File: src/rtl/conv_fifo_reader.sv
// Read side of the conv FIFO. Pops valid-pixel-position entries, decodes them
// into weight and membrane addresses, and presents one transaction per entry.
// Entries with an out-of-range kernel offset are dropped and counted. Every
// GROUP_SIZE consumed or dropped entries, group_done pulses.
//
// Handshake: a transaction transfers on any cycle where out_valid and
// out_ready are both 1. While out_valid=1 and out_ready=0, w_addr, w_bank and
// mem_addr hold stable. out_ready while out_valid=0 has no effect.
module conv_fifo_reader #(
  parameter int CH_I_W     = 8,
  parameter int REL_W      = 4,
  parameter int CH_O_W     = 7,
  parameter int PX_W       = 2,
  parameter int KERNEL     = 3,
  parameter int W_ADDR_W   = 12,
  parameter int GROUP_SIZE = 4,
  parameter int CNT_W      = 16,
  localparam int ENTRY_W   = CH_I_W + REL_W + CH_O_W + 2 * PX_W,
  localparam int MEM_W     = CH_O_W + 2 * PX_W
) (
  input  logic                clk,
  input  logic                rstn,
  input  logic                enable,
  input  logic [ENTRY_W-1:0]  dout,
  input  logic                empty,
  output logic                r_en,
  output logic [W_ADDR_W-1:0] w_addr,
  output logic [CH_O_W-1:0]   w_bank,
  output logic [MEM_W-1:0]    mem_addr,
  output logic                out_valid,
  input  logic                out_ready,
  output logic                group_done,
  output logic [CNT_W-1:0]    pkt_cnt,
  output logic [CNT_W-1:0]    err_cnt,
  output logic [1:0]          state_dbg
);

  localparam int REL_HALF = REL_W / 2;
  localparam int GRP_W    = (GROUP_SIZE > 1) ? $clog2(GROUP_SIZE) : 1;
  localparam logic [REL_HALF-1:0] REL_MAX  = REL_HALF'(KERNEL - 1);
  localparam logic [W_ADDR_W-1:0] K_SQ     = W_ADDR_W'(KERNEL * KERNEL);
  localparam logic [W_ADDR_W-1:0] K_SIDE   = W_ADDR_W'(KERNEL);
  localparam logic [GRP_W-1:0]    GRP_LAST = GRP_W'(GROUP_SIZE - 1);

  typedef enum logic [1:0] {
    IDLE    = 2'd0,
    RD_WAIT = 2'd1,
    OUT     = 2'd2
  } state_t;

  state_t                state_q, state_d;
  logic                  out_valid_q, out_valid_d;
  logic [W_ADDR_W-1:0]   w_addr_q, w_addr_d;
  logic [CH_O_W-1:0]     w_bank_q, w_bank_d;
  logic [MEM_W-1:0]      mem_addr_q, mem_addr_d;
  logic                  group_done_q, group_done_d;
  logic [CNT_W-1:0]      pkt_cnt_q, pkt_cnt_d;
  logic [CNT_W-1:0]      err_cnt_q, err_cnt_d;
  logic [GRP_W-1:0]      grp_cnt_q, grp_cnt_d;

  // Field split of the popped entry (valid while in RD_WAIT).
  logic [CH_I_W-1:0]   ch_i;
  logic [REL_HALF-1:0] rel_x, rel_y;
  logic [CH_O_W-1:0]   ch_o;
  logic [PX_W-1:0]     px_x, px_y;
  logic [W_ADDR_W-1:0] w_addr_calc;
  logic                malformed;
  logic                pop_ok;
  logic                grp_evt;

  assign {ch_i, rel_x, rel_y, ch_o, px_x, px_y} = dout;
  assign w_addr_calc = {{(W_ADDR_W - CH_I_W){1'b0}}, ch_i} * K_SQ
                     + {{(W_ADDR_W - REL_HALF){1'b0}}, rel_x} * K_SIDE
                     + {{(W_ADDR_W - REL_HALF){1'b0}}, rel_y};
  assign malformed   = (rel_x > REL_MAX) || (rel_y > REL_MAX);
  assign pop_ok      = rstn & enable & ~empty;

  // Next-state, pop strobe, decode and counter updates.
  always_comb begin
    state_d      = state_q;
    out_valid_d  = out_valid_q;
    w_addr_d     = w_addr_q;
    w_bank_d     = w_bank_q;
    mem_addr_d   = mem_addr_q;
    group_done_d = 1'b0;
    pkt_cnt_d    = pkt_cnt_q;
    err_cnt_d    = err_cnt_q;
    grp_cnt_d    = grp_cnt_q;
    grp_evt      = 1'b0;
    r_en         = 1'b0;
    case (state_q)
      IDLE: begin
        r_en = pop_ok;
        if (pop_ok) state_d = RD_WAIT;
      end
      RD_WAIT: begin
        grp_evt = malformed;
        if (malformed) begin
          err_cnt_d = err_cnt_q + CNT_W'(1);
          state_d   = IDLE;
        end else begin
          w_addr_d    = w_addr_calc;
          w_bank_d    = ch_o;
          mem_addr_d  = {ch_o, px_x, px_y};
          out_valid_d = 1'b1;
          state_d     = OUT;
        end
      end
      OUT: begin
        if (out_valid_q && out_ready) begin
          grp_evt     = 1'b1;
          pkt_cnt_d   = pkt_cnt_q + CNT_W'(1);
          out_valid_d = 1'b0;
          r_en        = pop_ok;
          state_d     = pop_ok ? RD_WAIT : IDLE;
        end
      end
      default: state_d = IDLE;
    endcase
    if (grp_evt) begin
      if (grp_cnt_q == GRP_LAST) begin
        grp_cnt_d    = '0;
        group_done_d = 1'b1;
      end else begin
        grp_cnt_d = grp_cnt_q + GRP_W'(1);
      end
    end
  end

  // State and registered outputs; reset discards any popped entry.
  always_ff @(posedge clk) begin
    if (!rstn) begin
      state_q      <= IDLE;
      out_valid_q  <= 1'b0;
      w_addr_q     <= '0;
      w_bank_q     <= '0;
      mem_addr_q   <= '0;
      group_done_q <= 1'b0;
      pkt_cnt_q    <= '0;
      err_cnt_q    <= '0;
      grp_cnt_q    <= '0;
    end else begin
      state_q      <= state_d;
      out_valid_q  <= out_valid_d;
      w_addr_q     <= w_addr_d;
      w_bank_q     <= w_bank_d;
      mem_addr_q   <= mem_addr_d;
      group_done_q <= group_done_d;
      pkt_cnt_q    <= pkt_cnt_d;
      err_cnt_q    <= err_cnt_d;
      grp_cnt_q    <= grp_cnt_d;
    end
  end

  assign w_addr     = w_addr_q;
  assign w_bank     = w_bank_q;
  assign mem_addr   = mem_addr_q;
  assign out_valid  = out_valid_q;
  assign group_done = group_done_q;
  assign pkt_cnt    = pkt_cnt_q;
  assign err_cnt    = err_cnt_q;
  assign state_dbg  = state_q;

endmodule

File: config.mk
export PLATFORM = asap7
export DESIGN_NAME = conv_fifo_reader
export DESIGN_NICKNAME = d
export VERILOG_FILES = /design/src/rtl/conv_fifo_reader.sv
export SDC_FILE = /design/constraint.sdc
export NUM_CORES = 1
export LEC_CHECK = 0
export ABC_AREA = 1
export BUFFER_PORTS_ARGS = -buffer_cell BUFx2_ASAP7_75t_R
export CORE_MARGIN = 3
export CORE_UTILIZATION = 55
export CORNER = BC
export DETAILED_ROUTE_END_ITERATION = 8
export HOLD_SLACK_MARGIN = 15.0
export PLACE_DENSITY = 0.85
export SKIP_CTS_REPAIR_TIMING = 1
export SYNTH_ARGS = -nofsm -noshare
export SYNTH_HDL_FRONTEND = slang
export SYNTH_SLANG_ARGS = --single-unit
File: constraint.sdc
# times in ps, capacitances in fF
create_clock -name clk -period 490 [get_ports clk]
set_input_delay 98 -clock clk [delete_from_list [all_inputs] [get_ports clk]]
set_output_delay 98 -clock clk [all_outputs]
set_load 5 [all_outputs]
==> metrics.csv, run 1 <==
metric,value,unit
status,"finished, final reports clean",
cp-start-kind,input port,
place_hpwl,972,um
synth_top_cell_by_area,DFFHQNx1,
clock_path_buffers,2,
reg2reg_depth,6,
min_to,w_addr[3],
crit_arrival,382,ps
cp_max_fo,5,
power.density,6360,nW/um^2
clkSinkCount,61,
grt_first_pass_wirelength,1830,um
overflow,0,
worst_r2r_endpoint,w_addr[8],
rsz0062_at_grt,false,
yosysSeqAreaShare,32.5,%
fp.dieArea,255,sq um
setup_viol,0,
grtUsageTotal,5.52,%
ant_nets,0,
totalWireLength,1170,um
vias_per_cell,6.08,
holdWs,36.5,ps
die_h,16.0,um
synth_nets,486,
fin_crit_sh,70.7,%
synth_top_cell_area_share,32.5,%
crit_path_end_kind,flop,
ys_warn_count,1,
hold_viol,0,
num_vias,3744,
maxSlewViolCount,0,
cts_tree,built,
static-leakage-power,40.3,nW
max_freq,2890,MHz
numCtsBuffers,9,
drive_above_1_share,40.1,%
holdCritStartpoint,w_addr[3],
core,96.6,sq um
finClkSkew,2.88,ps
peakVddDrop,2.29,mV
syn_area,54.8,sq um
grt_max_degree,41,
wl_per_cell,1.89,um
min_path_type,reg2reg,
tns,0,ps
grt_pass1_vias,3610,
relSlewSlack,45.0,%
rrSetupSlack,231,ps
multi_input_area,30.9,sq um
routabilityCongestion,0.538,
io_pins,95,
timing.rr.start,state_dbg[1],
drt-initial-drc-count,74,
critPathRequiredTime,525,ps
total_power,0.405,mW
register_area,17.8,sq um
crit_type,in2reg,
start_util,56.7,%
syn2layout_area_growth,16.1,%
fin_crit,346,ps
syn_inst,453,
fill_cells,537,
nNetsFinal,572,
ys_ff_latch,61,
clkTransAtPathRegs,21,ps
dr.pass1.iters,4,
tightestPinTransition,176,ps
synth_area_per_cell,0.121,sq um
max-cap-violations,0,
ys_top_cells_by_area,"DFFHQNx1 (32%), OA21x2 (8.0%), NAND2x1 (7.3%)",
post_synth_num_cell_types,34,
cts-htree-levels,3,
port_buffers,94,
clk_latency,44,ps
cts_root_buffer,BUFx2,
whs_path_depth,1,
fp-row-count,36,
die_x,16.0,um
remaining_drc_errors,0,
n_antenna_cell,0,
[metal layers]
| layer | wire length [um] | GRT usage (%) | vias up |
|---|---|---|---|
| M5 | 75 | 2.73 | 0 |
| M1 | - | - | 1554 |
| M2 | 406 | 10.4 | 1956 |
| M7 | 0 | 0 | - |
| M3 | 555 | 11.0 | 165 |
| M6 | 0 | 0 | 0 |
| M4 | 130 | 2.87 | 69 |
[worst max-delay path, cell delays in order]
cell and delay (ps):
BUFx2 18, XNOR2x2 29, FAx1 54, AND3x1 28, FAx1 17, INVx1 19
FAx1 29, NOR2x1 18, OAI21x1 13, NAND2x1 8, AOI21x1 9, XOR2x2 24
OA21x2 15
[sequential cells by signal, summed over array words and instances, names as in the netlist]
| register | count |
|---|---|
| group_done | 1 |
| state_dbg | 2 |
| pkt_cnt | 16 |
| mem_addr | 4 |
| out_valid | 1 |
| grp_cnt_q | 2 |
| w_addr | 12 |
| w_bank | 7 |
| err_cnt | 16 |
[cells in the mapped netlist, drive strengths merged]
library cell	count
INV	99
DFFHQN	61
NAND2	50
OA21	43
NOR2	38
AND3	24
AOI21	21
BUF	19
XOR2	17
AO21	16
OAI21	15
NOR3	10
AND2	9
NAND3	9
FA	5
XNOR2	5
OA211	4
OR2	3
AND4	2
AOI211	1
OR4	1
OR5	1
[where the power goes]
group | switching [mW] | leakage (nW) | total (mW) | internal (mW)
clock | 0.0648 | 0.968 | 0.123 | 0.0579
combinational | 0.0488 | 29.3 | 0.0886 | 0.0398
sequential | 0.00189 | 10.0 | 0.193 | 0.192
total | 0.116 | 40.3 | 0.405 | 0.289
[cell usage in the layout, fill, tap and decap left out, types with 16 or more instances in the layout]
master	synthesis	layout
AND3x1	23	23
AO21x1	16	16
OA21x2	43	43
BUFx2	16	107
DFFHQNx1	61	61
AOI21x1	21	21
NAND2x1	46	46
XOR2x2	16	16
INVx1	87	87
NOR2x1	31	31
[layout make-up]
| cell class | instances | area share [%] |
|---|---|---|
| multi-input combinational | 274 | 48.6 |
| sequential | 61 | 28.0 |
| timing repair buffer | 94 | 10.8 |
| inverter | 99 | 7.15 |
| tap | 72 | 3.30 |
| clock buffer | 16 | 2.22 |
[cells by family (layout without fill, tap and decap cells)]
kind of cell | Yosys count | count (layout) | share of synthesized area (%)
AO/OA/AOI/OAI | 100 | 100 | 19.4
flip-flops | 61 | 61 | 32.5
XOR/XNOR | 22 | 22 | 6.49
AND/OR/NAND/NOR | 147 | 147 | 28.6
buffers and inverters | 118 | 209 | 11.1
adder cells (fa/ha/maj) | 5 | 5 | 1.86
[worst max path at each step]
stage / startpoint / end / slack, ps / cells past startpoint
after floorplan: dout[14] / w_addr[9] / 127 / 12
after global placement: dout[13] / w_addr[9] / 96 / 13
after CTS: dout[13] / w_addr[9] / 143 / 13
final: dout[13] / w_addr[9] / 144 / 13
after detailed placement: dout[13] / w_addr[9] / 90 / 13
after global routing: dout[13] / w_addr[9] / 129 / 13
[stage by stage]
step	setup slack (ps)	std cells	utilization, %	cell area, sq um
2_1_floorplan	127	453	-	54.8
3_3_place_gp	95.7	600	64.4	62.2
3_5_place_dp	90.1	600	64.4	62.2
4_1_cts	143	616	65.9	63.6
5_1_grt	129	616	65.9	63.6
6_report	144	616	65.9	63.6
Note: power is estimated with default switching activity, not from simulation.
==> inputs of run 2 (changes only) <==
CORE_UTILIZATION = 50   (was 55)
PLACE_DENSITY = 0.81   (was 0.85)
clock period = 300 ps   (was 490 ps; I/O delays follow)
==> run 2 against run 1 <==
Effect of this change:
- count of clock-buffer cells in the layout unchanged
- highest routed layer unchanged
- clock skew is 0.052 ps lower
- worst setup slack worse by 120 ps
- wire length up 2.1%
- critical path type unchanged
- largest power group unchanged
- flip-flop and latch count is the same
==> metrics.csv, run 2 (synthesis results as in run 1) <==
metric,value,unit,change
peakVddDrop,3.09,mV,was 2.29 mV
setup_viol,0,,unchanged
nNetsFinal,595,,was 572
ant_nets,0,,unchanged
cp_max_fo,3,,was 5
routabilityCongestion,0.541,,was 0.538
crit_arrival,313,ps,was 382 ps
fill_cells,602,,was 537
rsz0062_at_grt,false,,unchanged
timing.rr.start,state_dbg[1],,unchanged
multi_input_area,30.9,sq um,about the same
maxSlewViolCount,0,,unchanged
grt_max_degree,26,,was 41
finClkSkew,2.83,ps,was 2.88 ps
clkTransAtPathRegs,22,ps,was 21 ps
crit_path_end_kind,flop,,unchanged
grt_pass1_vias,3874,,was 3610
max_freq,3570,MHz,
clkSinkCount,61,,unchanged
crit_chain,BUFx2 > XNOR2x2 > FAx1 > INVx1 > XOR2x2 > AND3x2 > FAx1 > INVx1 > NAND2x1 > NAND2x1 > NAND2x1 > OAI21x1 > INVx1 > NOR2x1 > INVx2 > AOI21x1 > OAI21x1 > AOI21x1,,was BUFx2 > XNOR2x2 > FAx1 > AND3x1 > FAx1 > INVx1 > FAx1 > NOR2x1 > OAI21x1 > NAND2x1 > AOI21x1 > XOR2x2 > OA21x2
path_buf_inv,5,,was 2
remaining_drc_errors,0,,unchanged
drive_above_1_share,42.7,%,was 40.1%
dr.pass1.iters,4,,unchanged
max_stage_delay,27,ps,was 54 ps
vias_per_cell,6.06,,was 6.08
cts-htree-levels,3,,unchanged
p_switching,0.193,mW,was 0.116 mW
setup_ws,19.5,ps,was 144 ps
hold_viol,0,,unchanged
worst_r2r_endpoint,err_cnt[9],,was w_addr[8]
totalWireLength,1190,um,was 1170 um
pre_cts_ws,-29.0,ps,was 90.1 ps
pwr-share-comb,23.9,%,was 21.9%
power_frac_clock,28.6,%,was 30.3%
fin_crit_sh,93.5,%,
syn2layout_area_growth,19.9,%,was 16.1%
static-leakage-power,42.0,nW,was 40.3 nW
holdCritStartpoint,dout[10],,was w_addr[3]
min_to,w_bank[6],,was w_addr[3]
num_vias,3886,,was 3744
rrSetupSlack,93,ps,was 231 ps
reg2reg_depth,11,,was 6
cts_tree,built,,unchanged
max-cap-violations,0,,unchanged
power.share.sequential,47.4,%,was 47.8%
die_x,16.5,um,was 16.0 um
relSlewSlack,75.6,%,was 45.0%
grt_first_pass_wirelength,1860,um,was 1830 um
internal_power,0.474,mW,was 0.289 mW
fp-row-count,37,,was 36
port_buffers,94,,unchanged
core,104,sq um,was 96.6 sq um
numCtsBuffers,9,,unchanged
n_antenna_cell,0,,unchanged
whs_path_depth,2,,was 1
layout_commonest_cell,BUFx2,,unchanged
overflow,0,,unchanged
layout_common_cells,"BUFx2 (106), INVx1 (87), DFFHQNx1 (61)",,"was BUFx2 (107), INVx1 (87), DFFHQNx1 (61)"
fin_crit,280,ps,
start_util,52.6,%,was 56.7%
register_area,17.8,sq um,unchanged
place_hpwl,1030,um,was 972 um
switching_share,28.9,%,was 28.5%
wl_per_cell,1.86,um,was 1.89 um
cp-start-kind,input port,,unchanged
grtUsageTotal,5.38,%,was 5.52%
final_core_util,63.1,%,was 65.9%
fp.dieArea,271,sq um,was 255 sq um
critPathTopFamily,simple AND/OR/NAND/NOR gates,,was adder cells
cts_root_buffer,BUFx2,,unchanged
crit_type,in2reg,,unchanged
drt-initial-drc-count,45,,was 74
power.density,10100,nW/um^2,was 6360 nW/um^2
status,"finished, final reports clean",,unchanged
tightestPinTransition,78.0,ps,was 176 ps
slowest_stage,XOR2x2,,was FAx1
min_path_type,in2reg,,was reg2reg
clk_latency,45,ps,was 44 ps
total_power,0.666,mW,was 0.405 mW
die_h,16.5,um,was 16.0 um
critPathRequiredTime,333,ps,was 525 ps
io_pins,95,,unchanged
clock_path_buffers,2,,unchanged
## run 2: changes by cell type in the layout (fill, tap and decap cells not counted), sizes merged
cell,change
BUF,+23
## run 2: area by class of cell
cell class | count | share of cell area, %
multi-input cells | 274 | 47.1
flip-flops and latches | 61 | 27.1
repair buffers | 117 | 13.6
inverters | 99 | 6.93
well taps | 74 | 3.29
clock buffers | 16 | 2.04
## run 2: metrics by stage
stage	hold WS [ps]	cells	TNS (ps)	cell area, sq um
final	28.0	641	0	65.7
after detailed placement	36.4	625	-160	64.3
after floorplan	35.1	453	-76.2	54.8
after CTS	25.4	641	0	65.7
after global routing	23.4	641	0	65.7
after global placement	36.2	625	-136	64.3
## run 2: per-layer routing
| metal | GRT usage [%] | wire, um | vias up |
|---|---|---|---|
| M2 | 10.0 | 411 | 2062 |
| M3 | 10.9 | 569 | 160 |
| M1 | - | - | 1601 |
| M6 | 0 | 0 | 0 |
| M4 | 2.83 | 132 | 63 |
| M7 | 0 | 0 | - |
| M5 | 2.47 | 79 | 0 |
## run 2: worst max path at each step
stage               startpoint          to  slack [ps]  cells after the start
floorplan             dout[14]   w_addr[9]         -17                     12
global placement      dout[13]   w_addr[7]         -26                     16
detailed placement    dout[13]   w_addr[7]         -29                     16
CTS                   dout[13]  w_addr[10]          21                     18
global route          dout[13]  w_addr[10]          12                     18
finish                dout[13]  w_addr[10]          20                     18
## run 2: power groups by stage
stage                     sequential [mW]  combinational, mW  clock [mW]
after global routing                0.316              0.167       0.204
after global placement              0.328              0.159           0
after detailed placement            0.328              0.161           0
after CTS                           0.316              0.161       0.193
after floorplan                     0.328              0.121           0
final                               0.316              0.159       0.191
==> inputs of run 3 (changes only) <==
GPL_TIMING_DRIVEN = 0   (was unset)
==> run 3 against run 2 <==
Effect of this change:
- die area unchanged
- count of clock-buffer cells in the layout down 2
- critical path depth did not move
- hold slack worse by 0.20 ps
- power up 1.7%
- sequential power barely moved
==> metrics.csv, run 3 (synthesis results as in run 1) <==
metric,value,unit,change
nNetsFinal,594,,was 595
worstSetupEndpoint,w_addr[10],,unchanged
static-leakage-power,42.2,nW,was 42.0 nW
remaining_drc_errors,0,,unchanged
peakVddDrop,4.15,mV,was 3.09 mV
die_h,16.5,um,unchanged
grt_pass1_vias,3744,,was 3874
vias_per_cell,6.06,,about the same
overflow,0,,unchanged
crit_type,in2reg,,unchanged
cp_max_fo,5,,was 3
clk_latency,44,ps,was 45 ps
fp-row-count,37,,unchanged
clock_path_buffers,2,,unchanged
port_buffers,94,,unchanged
clkTransAtPathRegs,22,ps,about the same
io_pins,95,,unchanged
cts_tree,built,,unchanged
setup_ws,8.64,ps,was 19.5 ps
final_core_util,62.9,%,was 63.1%
reg2reg_depth,8,,was 11
dr.pass1.iters,4,,unchanged
min_path_type,in2reg,,unchanged
max_stage_delay,29,ps,was 27 ps
cts_root_buffer,BUFx2,,unchanged
grtUsageTotal,5.42,%,was 5.38%
numCtsBuffers,9,,unchanged
crit_chain,BUFx2 > XNOR2x2 > FAx1 > INVx1 > XOR2x2 > AND3x2 > FAx1 > INVx1 > NAND2x1 > NAND2x1 > NAND2x1 > OAI21x1 > INVx1 > NOR2x1 > INVx2 > AOI21x1 > OAI21x1 > AOI21x1,,unchanged
timing.rr.start,err_cnt[0],,was state_dbg[1]
crit_path_end_kind,flop,,unchanged
grt_first_pass_wirelength,1860,um,about the same
fp.dieArea,271,sq um,unchanged
totalWireLength,1190,um,about the same
wl_per_cell,1.86,um,about the same
max_freq,3430,MHz,was 3570 MHz
core,104,sq um,unchanged
pre_cts_ws,-51.6,ps,was -29.0 ps
drt-initial-drc-count,65,,was 45
hold_viol,0,,unchanged
cp-startpoint,dout[13],,unchanged
layout_commonest_cell,BUFx2,,unchanged
crit_arrival,323,ps,was 313 ps
fin_crit,291,ps,was 280 ps
relSlewSlack,76.1,%,was 75.6%
status,"finished, final reports clean",,unchanged
rsz0062_at_grt,false,,unchanged
critPathRequiredTime,332,ps,was 333 ps
ant_nets,0,,unchanged
n_antenna_cell,0,,unchanged
clkSinkCount,61,,unchanged
fin_crit_sh,97.1,%,was 93.5%
tightestPinTransition,76.6,ps,was 78.0 ps
routabilityCongestion,0.550,,was 0.541
power.density,10300,nW/um^2,was 10100 nW/um^2
place_hpwl,1020,um,was 1030 um
maxSlewViolCount,0,,unchanged
worst_r2r_endpoint,err_cnt[11],,was err_cnt[9]
num_vias,3865,,was 3886
finClkSkew,3.54,ps,was 2.83 ps
syn2layout_area_growth,19.6,%,was 19.9%
cp-start-kind,input port,,unchanged
drive_above_1_share,42.4,%,was 42.7%
start_util,52.6,%,unchanged
die_x,16.5,um,unchanged
grt_max_degree,11,,was 26
rrSetupSlack,96,ps,was 93 ps
slowest_stage,XNOR2x2,,was XOR2x2
layout_common_cells,"BUFx2 (120), INVx1 (87), DFFHQNx1 (61)",,"was BUFx2 (106), INVx1 (87), DFFHQNx1 (61)"
setup_viol,0,,unchanged
cts-htree-levels,3,,unchanged
max-cap-violations,0,,unchanged
[run 3: cell types whose count changed in the layout (fill, tap and decap cells not counted)]
cell	previous run	this run
BUFx12	0	2
BUFx3	22	3
BUFx2	106	120
[run 3: worst min path at each step]
stage | startpoint | to | slack, ps | cells after the start
6_report | dout[6] | w_bank[2] | 28 | 2
5_1_grt | dout[3] | mem_addr[3] | 24 | 2
4_1_cts | dout[7] | w_bank[3] | 26 | 2
3_5_place_dp | w_addr[3] | w_addr[3] | 36 | 1
3_3_place_gp | w_addr[3] | w_addr[3] | 36 | 1
2_1_floorplan | w_addr[0] | w_addr[0] | 35 | 1
[run 3: area by class of cell]
type / count / area [sq um]
plain buffers: 19 / 1.55
clock buffers: 14 / 1.43
fillers: 582 / 38.6
inverters: 99 / 4.55
multi-input cells: 274 / 30.9
flip-flops and latches: 61 / 17.8
well taps: 74 / 2.16
repair buffers: 97 / 7.12
[run 3: critical path: cells and delay by family]
family,cells,cell delay [ps]
XOR/XNOR,2,57
buffers and inverters,5,66
adder cells (fa/ha/maj),2,29
AO/OA/AOI/OAI,4,43
AND/OR/NAND/NOR,5,65
[run 3: report_power, final]
part           internal (mW)  switching, mW  total [mW]
Sequential             0.313        0.00311       0.316
Combinational         0.0697         0.0810       0.151
Clock                  0.104          0.106       0.211
Total                  0.487          0.191       0.678
[run 3: per-stage QoR]
stage / setup TNS (ps) / total power, mW / hold WS, ps / instances / area [sq um]
floorplan: -76.2 / 0.449 / 35.1 / 453 / 54.8
global placement: -291 / 0.476 / 36.0 / 621 / 63.8
detailed placement: -305 / 0.478 / 36.2 / 621 / 63.8
CTS: -1.43 / 0.679 / 26.2 / 635 / 65.2
global route: 0 / 0.698 / 24.1 / 638 / 65.5
finish: 0 / 0.678 / 27.8 / 638 / 65.5
[run 3: metal layers]
layer | vias to the layer above | track usage [%] | wire (um)
M3 | 177 | 10.8 | 558
M5 | 0 | 2.33 | 76
M7 | - | 0 | 0
M1 | 1597 | - | -
M6 | 0 | 0 | 0
M2 | 2029 | 10.4 | 412
M4 | 62 | 2.95 | 140
